File: src/rtl/pipe_stage_skid_reg_if.sv
// Valid/ready handshake bundle for one elastic pipeline stage boundary.
// The stage takes the slave view; the producer/consumer side takes master.
interface pipe_stage_skid_reg_if #(
   parameter int unsigned CTRL_W = 10,
   parameter int unsigned DATA_W = 140
);
   logic              in_valid;
   logic              in_ready;
   logic [CTRL_W-1:0] in_ctrl;
   logic [DATA_W-1:0] in_data;
   logic              out_valid;
   logic              out_ready;
   logic [CTRL_W-1:0] out_ctrl;
   logic [DATA_W-1:0] out_data;

   modport master (
      output in_valid, in_ctrl, in_data, out_ready,
      input  in_ready, out_valid, out_ctrl, out_data
   );

   modport slave (
      input  in_valid, in_ctrl, in_data, out_ready,
      output in_ready, out_valid, out_ctrl, out_data
   );
endinterface

File: src/rtl/pipe_stage_skid_reg.sv
// Elastic pipeline register with a 2-entry skid buffer so in_ready is driven
// from registered state only; flush drops all entries and presents a bubble.
module pipe_stage_skid_reg #(
   parameter int unsigned CTRL_W = 10,
   parameter int unsigned DATA_W = 140,
   parameter int unsigned CNT_W  = 16
) (
   input  logic                 clk,
   input  logic                 rst,
   input  logic                 flush,
   pipe_stage_skid_reg_if.slave bus,
   output logic [1:0]           occupancy,
   output logic [CNT_W-1:0]     stall_cnt
);

   typedef enum logic [1:0] {
      EMPTY = 2'd0,
      FULL  = 2'd1,
      SKID  = 2'd2
   } state_e;

   state_e            state_q, state_d;
   logic [CTRL_W-1:0] main_ctrl_q, main_ctrl_d;
   logic [DATA_W-1:0] main_data_q, main_data_d;
   logic [CTRL_W-1:0] skid_ctrl_q, skid_ctrl_d;
   logic [DATA_W-1:0] skid_data_q, skid_data_d;
   logic [CNT_W-1:0]  stall_q, stall_d;
   logic              out_valid;
   logic              acc;
   logic              pop;

   assign out_valid     = (state_q != EMPTY);
   assign bus.in_ready  = (state_q != SKID);
   assign bus.out_valid = out_valid;
   assign bus.out_ctrl  = out_valid ? main_ctrl_q : '0;
   assign bus.out_data  = main_data_q;
   assign occupancy     = state_q;
   assign stall_cnt     = stall_q;

   assign acc = bus.in_valid & bus.in_ready;
   assign pop = out_valid & bus.out_ready;

   always_comb begin
      state_d     = state_q;
      main_ctrl_d = main_ctrl_q;
      main_data_d = main_data_q;
      skid_ctrl_d = skid_ctrl_q;
      skid_data_d = skid_data_q;
      stall_d     = stall_q;

      if (out_valid && !bus.out_ready && (stall_q != '1))
         stall_d = stall_q + CNT_W'(1);

      // out_data is held across a flush; the bubble comes from the ctrl mask
      if (flush) begin
         state_d     = EMPTY;
         skid_ctrl_d = '0;
         skid_data_d = '0;
      end else begin
         unique case (state_q)
            EMPTY: begin
               if (acc) begin
                  main_ctrl_d = bus.in_ctrl;
                  main_data_d = bus.in_data;
                  state_d     = FULL;
               end
            end
            FULL: begin
               if (acc && pop) begin
                  main_ctrl_d = bus.in_ctrl;
                  main_data_d = bus.in_data;
               end else if (acc) begin
                  skid_ctrl_d = bus.in_ctrl;
                  skid_data_d = bus.in_data;
                  state_d     = SKID;
               end else if (pop) begin
                  state_d = EMPTY;
               end
            end
            SKID: begin
               if (pop) begin
                  main_ctrl_d = skid_ctrl_q;
                  main_data_d = skid_data_q;
                  state_d     = FULL;
               end
            end
            default: state_d = EMPTY;
         endcase
      end
   end

   always_ff @(posedge clk) begin
      if (rst) begin
         state_q     <= EMPTY;
         main_ctrl_q <= '0;
         main_data_q <= '0;
         skid_ctrl_q <= '0;
         skid_data_q <= '0;
         stall_q     <= '0;
      end else begin
         state_q     <= state_d;
         main_ctrl_q <= main_ctrl_d;
         main_data_q <= main_data_d;
         skid_ctrl_q <= skid_ctrl_d;
         skid_data_q <= skid_data_d;
         stall_q     <= stall_d;
      end
   end

endmodule

File: src/flat_wrapper.sv
// flat-port wrapper written by rule: the top's interface ports become plain ports
module pipe_stage_skid_reg_flat 
#(
   parameter int unsigned CTRL_W = 10,
   parameter int unsigned DATA_W = 140,
   parameter int unsigned CNT_W  = 16
)
  (clk, rst, flush, occupancy, stall_cnt, bus_in_valid, bus_in_ctrl, bus_in_data, bus_out_ready, bus_in_ready, bus_out_valid, bus_out_ctrl, bus_out_data);
  pipe_stage_skid_reg_if #(.CTRL_W(CTRL_W), .DATA_W(DATA_W)) bus_i ();
  input  logic clk;
  input  logic rst;
  input  logic flush;
  output logic [1:0] occupancy;
  output logic [CNT_W-1:0] stall_cnt;
  input wire logic [$bits(bus_i.in_valid)-1:0] bus_in_valid;
  input wire logic [$bits(bus_i.in_ctrl)-1:0] bus_in_ctrl;
  input wire logic [$bits(bus_i.in_data)-1:0] bus_in_data;
  input wire logic [$bits(bus_i.out_ready)-1:0] bus_out_ready;
  output wire logic [$bits(bus_i.in_ready)-1:0] bus_in_ready;
  output wire logic [$bits(bus_i.out_valid)-1:0] bus_out_valid;
  output wire logic [$bits(bus_i.out_ctrl)-1:0] bus_out_ctrl;
  output wire logic [$bits(bus_i.out_data)-1:0] bus_out_data;
  assign bus_i.in_valid = bus_in_valid;
  assign bus_i.in_ctrl = bus_in_ctrl;
  assign bus_i.in_data = bus_in_data;
  assign bus_i.out_ready = bus_out_ready;
  assign bus_in_ready = bus_i.in_ready;
  assign bus_out_valid = bus_i.out_valid;
  assign bus_out_ctrl = bus_i.out_ctrl;
  assign bus_out_data = bus_i.out_data;
  pipe_stage_skid_reg #(.CTRL_W(CTRL_W), .DATA_W(DATA_W), .CNT_W(CNT_W)) u_core (.clk(clk), .rst(rst), .flush(flush), .bus(bus_i), .occupancy(occupancy), .stall_cnt(stall_cnt));
endmodule
File: config.mk
export PLATFORM = ihp-sg13g2
export DESIGN_NAME = pipe_stage_skid_reg_flat
export DESIGN_NICKNAME = d
export VERILOG_FILES = /design/src/rtl/pipe_stage_skid_reg_if.sv /design/src/rtl/pipe_stage_skid_reg.sv /design/src/flat_wrapper.sv
export SDC_FILE = /design/constraint.sdc
export NUM_CORES = 1
export LEC_CHECK = 0
export BUFFER_PORTS_ARGS = -buffer_cell sg13g2_buf_4
export CELL_PAD_IN_SITES_DETAIL_PLACEMENT = 1
export CELL_PAD_IN_SITES_GLOBAL_PLACEMENT = 1
export CORE_ASPECT_RATIO = 0.75
export CORE_MARGIN = 20
export CORE_UTILIZATION = 45
export DETAILED_ROUTE_END_ITERATION = 6
export HOLD_SLACK_MARGIN = 0.1
export PLACE_DENSITY_LB_ADDON = 0.1
export SYNTH_ARGS = -nofsm -noshare
export SYNTH_HDL_FRONTEND = slang
export SYNTH_SLANG_ARGS = --single-unit
File: constraint.sdc
create_clock -name clk -period 1.2 [get_ports clk]
set_input_delay 0.18 -clock clk [delete_from_list [all_inputs] [get_ports clk]]
set_output_delay 0.18 -clock clk [all_outputs]
set_load 0.05 [all_outputs]
==> metrics.md, run 1 <==
| Metric | Value |
|---|---|
| Worst setup margin | -0.101 ns |
| Mux share of post-synthesis cell area | 9.84% |
| Worst-Margin Slew | 0.280 ns |
| #FFs+latches synth | 318 |
| CP startpoint | u_core.occupancy[0]$_SDFFE_PP0P_ |
| Largest family of logic cells by synthesized area | simple AND/OR/NAND/NOR gates |
| GPL Wtd Cong | 0.565 |
| Worst hold path class | in2reg |
| Placed Cells incl. Taps | 2425 |
| Drt first pass iters | 4 |
| First-pass GRT wire length | 125000 um |
| PD cells | 614 nW/um2 |
| Final hold slack | 0.181 ns |
| Final Slew Violations | 0 |
| FF/Latch Area | 15600 um2 |
| TritonCTS Buffers | 49 |
| RSZ-0062 raised after global routing | yes |
| Netlist Area Pre-Place | 28800 um2 |
| Sink Count | 318 |
| Design area | 45800 um2 |
| GRT Resource Usage Total | 12.5% |
| Yosys warns | 1 |
| Crit end category | flip-flop |
| Final antenna-violating net count | 0 |
| Compound-Gate Fraction of Synth Area | 10.2% |
| WL per Instance | 37.8 um |
| F_max | 769 MHz |
| Area Growth Syn to Fin | 59.1% |
| Vias in the first global route | 16500 |
| Final setup violation count | 45 |
| Util after Layout | 72.9% |
| Synth area leaders | dfrbpq_1, mux2_1, a21oi_1 |
| Worst rel slew slack | 88.8% |
| Core Area | 62800 um2 |
| Die Ht | 259 um |
| Clock-pin transition on the worst setup and hold timing paths | 0.02 ns |
| Die width | 332 um |
| Peak supply drop | 22.8 mV |
| Critical-path maximum fanout | 8 |
| Multi-input logic area | 13100 um2 |
| HPWL Detailed | 60100 um |
| Grt ovf | 0 |
| CTS Root Cell | buf_16 |
| Worst Path Arrival | 1.44 ns |
| DP Area | 37300 um2 |
| Worst-Skew Late Latency | 0.27 ns |
| Maximum root-to-sink buffer count | 3 |
| Status | complete, but fails checks |
| Mean Syn Cell Area | 17.5 um2 |
| TNS Setup | -1.40 ns |
| Number of well taps | 0 |
| CTS tree | done |
| Cell Rows | 57 |
| Pins over their fanout limit | 0 |
| Crit Reg-Reg Startpoint | u_core.occupancy[0]$_SDFFE_PP0P_ |
| Leakage | 1200 nW |
| Worst Skew | 0.00794 ns |
| Post-Route WL | 101000 um |
| Initial antenna violation count | 1 |
| Post-synth top area share | 54.2% |
| Final #Nets | 2824 |
| Initial DRC count | 1169 |
| Port buffer count | 324 |
| WP data required | 1.34 ns |
| Initial Util | 45.8% |
| Vias | 16800 |
| Largest net degree at the start of global routing | 9 |
| Htree depth | 3 |
| Power, Total | 28.1 mW |
| Maximum Capacitance Violations | 0 |
| Fill cells | 3571 |
| Share of layout cells above drive strength 1 | 31.8% |
| DP Worst Slack | -0.170 ns |
| Worst reg2reg path depth | 7 |
| Routed vias/inst | 6.28 |
| Yosys top cell by area | dfrbpq_1 |
| Ys flop type | dfrbpq_1 |
| Register area share after synthesis | 54.2% |
| IO Count | 325 |
| R2R Path End | u_core.main_ctrl_q[1]$_SDFFE_PP0P_ |
| Fin. Hold Viols | 0 |
| Post-synthesis simple-gate area fraction | 19.5% |
| Post-synthesis cell type count | 33 |
| Xor and xnor area share after synthesis | 0% |
| Setup crit end | u_core.main_ctrl_q[1]$_SDFFE_PP0P_ |
| Fin crit share | 108% |
| Count leader, synth | dfrbpq_1 |
| Worst setup SP type | flip-flop |
| Reg2Reg Setup Slack | -0.10 ns |
| Critical path class | reg2reg |
| Fin cells | 2669 |
| DIE AREA | 86000 um2 |
| Synth cell count leaders | dfrbpq_1, a21oi_1, nand2_1 |
| DRC viols | 0 |
| Gate Count Post-Synth | 1644 |
| Failing checks | setup timing |
| Tmin final | 1.30 ns |
## layout by cell type (no fill, tap or decap), types with 6 or more instances in the layout
cell type and count:
and2_2 10, mux2_1 155, a21oi_2 68, dfrbpq_2 6
nor3_1 127, dlygate4sd3_1 150, dfrbpq_1 312, inv_1 9
nand2_1 294, o21ai_1 7, buf_4 336, buf_1 158
nand2_2 15, buf_2 49, a21oi_1 243, buf_16 75
buf_8 99, nor2b_1 7, nor2_1 11, nor3_2 180
tiehi 318
## kinds of logic (layout without fill, tap and decap cells)
group,count (synthesis),in the layout
AND/OR/NAND/NOR,675,675
AO/OA/AOI/OAI,322,322
flip-flops,318,318
buffers and inverters,172,879
multiplexers,156,156
other,1,319
## layout make-up
class | instances | area share (%)
clock inverter | 1 | 0.0159
clock buffer | 49 | 4.86
sequential | 318 | 34.1
antenna | 1 | 0.0119
multi-input combinational | 1153 | 28.7
inverter | 11 | 0.147
tie | 318 | 5.04
timing repair buffer | 818 | 27.2
## what timing repair did
| action | CTS | global route |
|---|---|---|
| hold buffers | 148 | 2 |
| hold endpoints to repair | 148 | 2 |
| endpoints found under the setup margin | 125 | 288 |
| gates resized for setup | 62 | 397 |
| pin swaps | 5 | 81 |
| setup buffers | 15 | 29 |
## report_power, final
group,internal [mW],switching [mW]
registers,14.8,0.206
clock network,5.95,3.38
logic,1.69,2.07
## flip-flops by register name, indices dropped and copies added, names as in the netlist
register / cells
u_core.skid_data_q: 140
u_core.main_ctrl_q: 10
u_core.bus.out_data: 140
u_core.skid_ctrl_q: 10
u_core.occupancy: 2
u_core.stall_cnt: 16
## how the worst min path moves through the flow
stage / start / endpoint / slack (ns) / cells after the start
2_1_floorplan: u_core.main_ctrl_q[0]$_SDFFE_PP0P_ / u_core.main_ctrl_q[0]$_SDFFE_PP0P_ / 0.27 / 2
3_3_place_gp: u_core.skid_data_q[125]$_SDFFE_PP0P_ / u_core.skid_data_q[125]$_SDFFE_PP0P_ / 0.28 / 2
3_5_place_dp: u_core.main_ctrl_q[7]$_SDFFE_PP0P_ / u_core.main_ctrl_q[7]$_SDFFE_PP0P_ / 0.29 / 2
4_1_cts: bus_in_data[129] / u_core.skid_data_q[129]$_SDFFE_PP0P_ / 0.10 / 3
5_1_grt: bus_in_valid / u_core.occupancy[0]$_SDFFE_PP0P_ / 0.17 / 4
6_report: bus_in_valid / u_core.occupancy[0]$_SDFFE_PP0P_ / 0.18 / 4
## worst max-delay path, cell delays in order, from the launching register on
cell and delay, ns:
dfrbpq_2 0.22, nand2b_2 0.12, buf_8 0.09, buf_8 0.09, buf_2 0.13, mux2_1 0.20, nor3_1 0.21, nor3_1 0.12
## metal layers
layer	global-route usage, %	routed length, um
Metal5	0	0
Metal4	0.248	4880
Metal3	18.2	37700
Metal2	33.3	58400
(Power assumes the default switching activity.)
==> run 2: changes to the inputs <==
--- a/config.mk
+++ b/config.mk
@@ -8,7 +8,6 @@
 export BUFFER_PORTS_ARGS = -buffer_cell sg13g2_buf_4
 export CELL_PAD_IN_SITES_DETAIL_PLACEMENT = 1
 export CELL_PAD_IN_SITES_GLOBAL_PLACEMENT = 1
-export CORE_ASPECT_RATIO = 0.75
 export CORE_MARGIN = 20
 export CORE_UTILIZATION = 45
 export DETAILED_ROUTE_END_ITERATION = 6
==> metrics.md, run 2 (same netlist as run 1, synthesis figures left out) <==
| Metric | Value |
|---|---|
| Status | complete, but fails checks (unchanged) |
| Failing checks | setup timing (unchanged) |
| Reg2Reg Setup Slack | -0.14 ns (was -0.10 ns) |
| PD cells | 585 nW/um2 (was 614 nW/um2) |
| Vias | 17200 (was 16800) |
| Design area | 47500 um2 (was 45800 um2) |
| Leakage | 1140 nW (was 1200 nW) |
| R2R Path End | u_core.bus.out_data[42]$_SDFFE_PP0P_ (was u_core.main_ctrl_q[1]$_SDFFE_PP0P_) |
| Hold EP | u_core.occupancy[0]$_SDFFE_PP0P_ (unchanged) |
| Post-Route WL | 108000 um (was 101000 um) |
| Initial DRC count | 1322 (was 1169) |
| TritonCTS Buffers | 49 (unchanged) |
| Vias in the first global route | 16400 (was 16500) |
| GR Layer Usage Metal4 | 0.649% (was 0.248%) |
| Final Slew Violations | 0 (unchanged) |
| Min-Delay Startpoint | bus_in_valid (unchanged) |
| WL per Instance | 40.7 um (was 37.8 um) |
| CTS tree | done (unchanged) |
| Worst hold path class | in2reg (unchanged) |
| Tmin final | 1.34 ns (was 1.30 ns) |
| HPWL Detailed | 60200 um (was 60100 um) |
| Maximum Capacitance Violations | 0 (unchanged) |
| Critical path class | reg2reg (unchanged) |
| Commonest cells after routing, fill and taps aside | buf_4, tiehi, dfrbpq_1 (unchanged) |
| Worst-path cell chain | buf_1 -> nor2b_1 -> a22oi_1 -> buf_2 -> buf_16 -> buf_16 -> buf_16 -> nor3_2 -> nor3_1 (was nand2b_2 -> buf_8 -> buf_8 -> buf_2 -> mux2_1 -> nor3_1 -> nor3_1) |
| Final #Nets | 2818 (was 2824) |
| WP data required | 1.35 ns (was 1.34 ns) |
| Peak supply drop | 14.2 mV (was 22.8 mV) |
| Worst path slowest cell | dfrbpq_2 (unchanged) |
| GRT Resource Usage Total | 12.8% (was 12.5%) |
| Fin cells | 2662 (was 2669) |
| Metal2 WL | 62200 um (was 58400 um) |
| DP Area | 37200 um2 (was 37300 um2) |
| Area Growth Syn to Fin | 65.2% (was 59.1%) |
| Crit end category | flip-flop (unchanged) |
| Cell Rows | 66 (was 57) |
| Worst-Margin Slew | 0.325 ns (was 0.280 ns) |
| Worst reg2reg path depth | 9 (was 7) |
| Placed Cells incl. Taps | 2405 (was 2425) |
| WL Metal3 | 39100 um (was 37700 um) |
| Final setup violation count | 207 (was 45) |
| DRC viols | 0 (unchanged) |
| RSZ-0062 raised after global routing | yes (unchanged) |
| F_max | 744 MHz (was 769 MHz) |
| Commonest non-fill, non-tap cell in the layout | buf_4 (unchanged) |
| Port buffer count | 324 (unchanged) |
| GPL Wtd Cong | 0.541 (was 0.565) |
| First-pass GRT wire length | 127000 um (was 125000 um) |
| Die width | 293 um (was 332 um) |
| Routed vias/inst | 6.46 (was 6.28) |
| Htree depth | 3 (unchanged) |
| Worst setup SP type | flip-flop (unchanged) |
| Die Ht | 293 um (was 259 um) |
| Number of well taps | 0 (unchanged) |
| CP peak stage delay | 0.24 ns (was 0.22 ns) |
| Worst Path Arrival | 1.49 ns (was 1.44 ns) |
| Metal3 Usage GRT | 17.6% (was 18.2%) |
| Sink Count | 318 (unchanged) |
| Worst rel slew slack | 87.0% (was 88.8%) |
| GRT Max-Usage Layer | Metal2 (unchanged) |
| DIE AREA | 85700 um2 (was 86000 um2) |
| Clock-pin transition on the worst setup and hold timing paths | 0.03 ns (was 0.02 ns) |
| Final antenna-violating net count | 0 (unchanged) |
| ANT cells | 0 (was 1) |
| Fin. Hold Viols | 0 (unchanged) |
| Share of layout cells above drive strength 1 | 40.3% (was 31.8%) |
| Core Area | 63000 um2 (was 62800 um2) |
| Fin crit share | 112% (was 108%) |
| Worst-Skew Late Latency | 0.31 ns (was 0.27 ns) |
| Initial Util | 45.7% (was 45.8%) |
| Grt ovf | 0 (unchanged) |
| Critical-path maximum fanout | 8 (unchanged) |
| Worst setup margin | -0.143 ns (was -0.101 ns) |
| Crit Reg-Reg Startpoint | u_core.occupancy[0]$_SDFFE_PP0P_ (unchanged) |
| Pins over their fanout limit | 0 (unchanged) |
| Maximum root-to-sink buffer count | 3 (unchanged) |
| Metal4 wire len | 6980 um (was 4880 um) |
| Worst Skew | 0.0133 ns (was 0.00794 ns) |
| CTS Root Cell | buf_8 (was buf_16) |
| Drt first pass iters | 5 (was 4) |
| Most Frequent Cell on Critical Path | buf_16 |
| Largest net degree at the start of global routing | 9 (unchanged) |
| IO Count | 325 (unchanged) |
| Metal2 GRT Util | 34.8% (was 33.3%) |
| Initial antenna violation count | 0 (was 1) |
| Hold Path Depth | 4 (unchanged) |
-- run 2: stage by stage --
stage          worst slack (ns)  utilization, %  hold slack [ns]  power [mW]  setup TNS [ns]
2_1_floorplan           0.00891               -            0.269        16.5               0
3_3_place_gp             -0.105            59.1            0.282        17.8           -6.90
3_5_place_dp             -0.278            59.1            0.288        17.8          -19.13
4_1_cts                 -0.0171            67.9            0.128        26.7         -0.0329
5_1_grt                  -0.200            75.4            0.169        28.3          -29.14
6_report                 -0.143            75.4            0.196        27.8          -10.18
-- run 2: cell type report --
class                      count  area, um2
multi-input combinational   1153      14200
sequential                   318      15600
clock buffer                  49       2030
tie                          318       2310
timing repair buffer         812      13300
clock inverter                 1       7.26
fill                        3457      15500
inverter                      11       67.1
-- run 2: how the worst max path moves through the flow --
stage / start / end / slack, ns / depth (start not counted)
3_5_place_dp: bus_out_ready / u_core.bus.out_data[37]$_SDFFE_PP0P_ / -0.28 / 9
4_1_cts: u_core.occupancy[0]$_SDFFE_PP0P_ / u_core.bus.out_data[80]$_SDFFE_PP0P_ / -0.02 / 9
6_report: u_core.occupancy[0]$_SDFFE_PP0P_ / u_core.bus.out_data[42]$_SDFFE_PP0P_ / -0.14 / 9
2_1_floorplan: u_core.occupancy[0]$_SDFFE_PP0P_ / u_core.main_ctrl_q[3]$_SDFFE_PP0P_ / 0.009 / 8
3_3_place_gp: bus_out_ready / u_core.bus.out_data[73]$_SDFFE_PP0P_ / -0.11 / 8
5_1_grt: u_core.occupancy[1]$_SDFFE_PP0P_ / u_core.bus.out_data[68]$_SDFFE_PP0P_ / -0.20 / 9
-- run 2: metal layers --
metal,vias up,part of all wire [%]
Metal1,7698,-
Metal2,8738,57
Metal3,741,36
Metal4,9,6.4
Metal5,-,0.035
-- run 2: timing repair --
item,4_1_cts,5_1_grt
gates resized for setup,123,624
setup buffers,30,38
cloned,0,0
setup endpoints to repair,200,315
pin swaps,20,247
hold endpoints to repair,150,0
hold buffers,150,0
-- run 2: critical path: cells and delay by family, from the launching register on --
family                 cells  cell delay (ns)
AO/OA/AOI/OAI              1             0.18
buffers and inverters      5             0.50
flip-flops                 1             0.24
AND/OR/NAND/NOR            3             0.25
-- run 2: where the power goes --
part | switching (mW) | internal, mW
Combinational | 2.19 | 1.78
Sequential | 0.220 | 14.8
Clock | 3.38 | 5.39
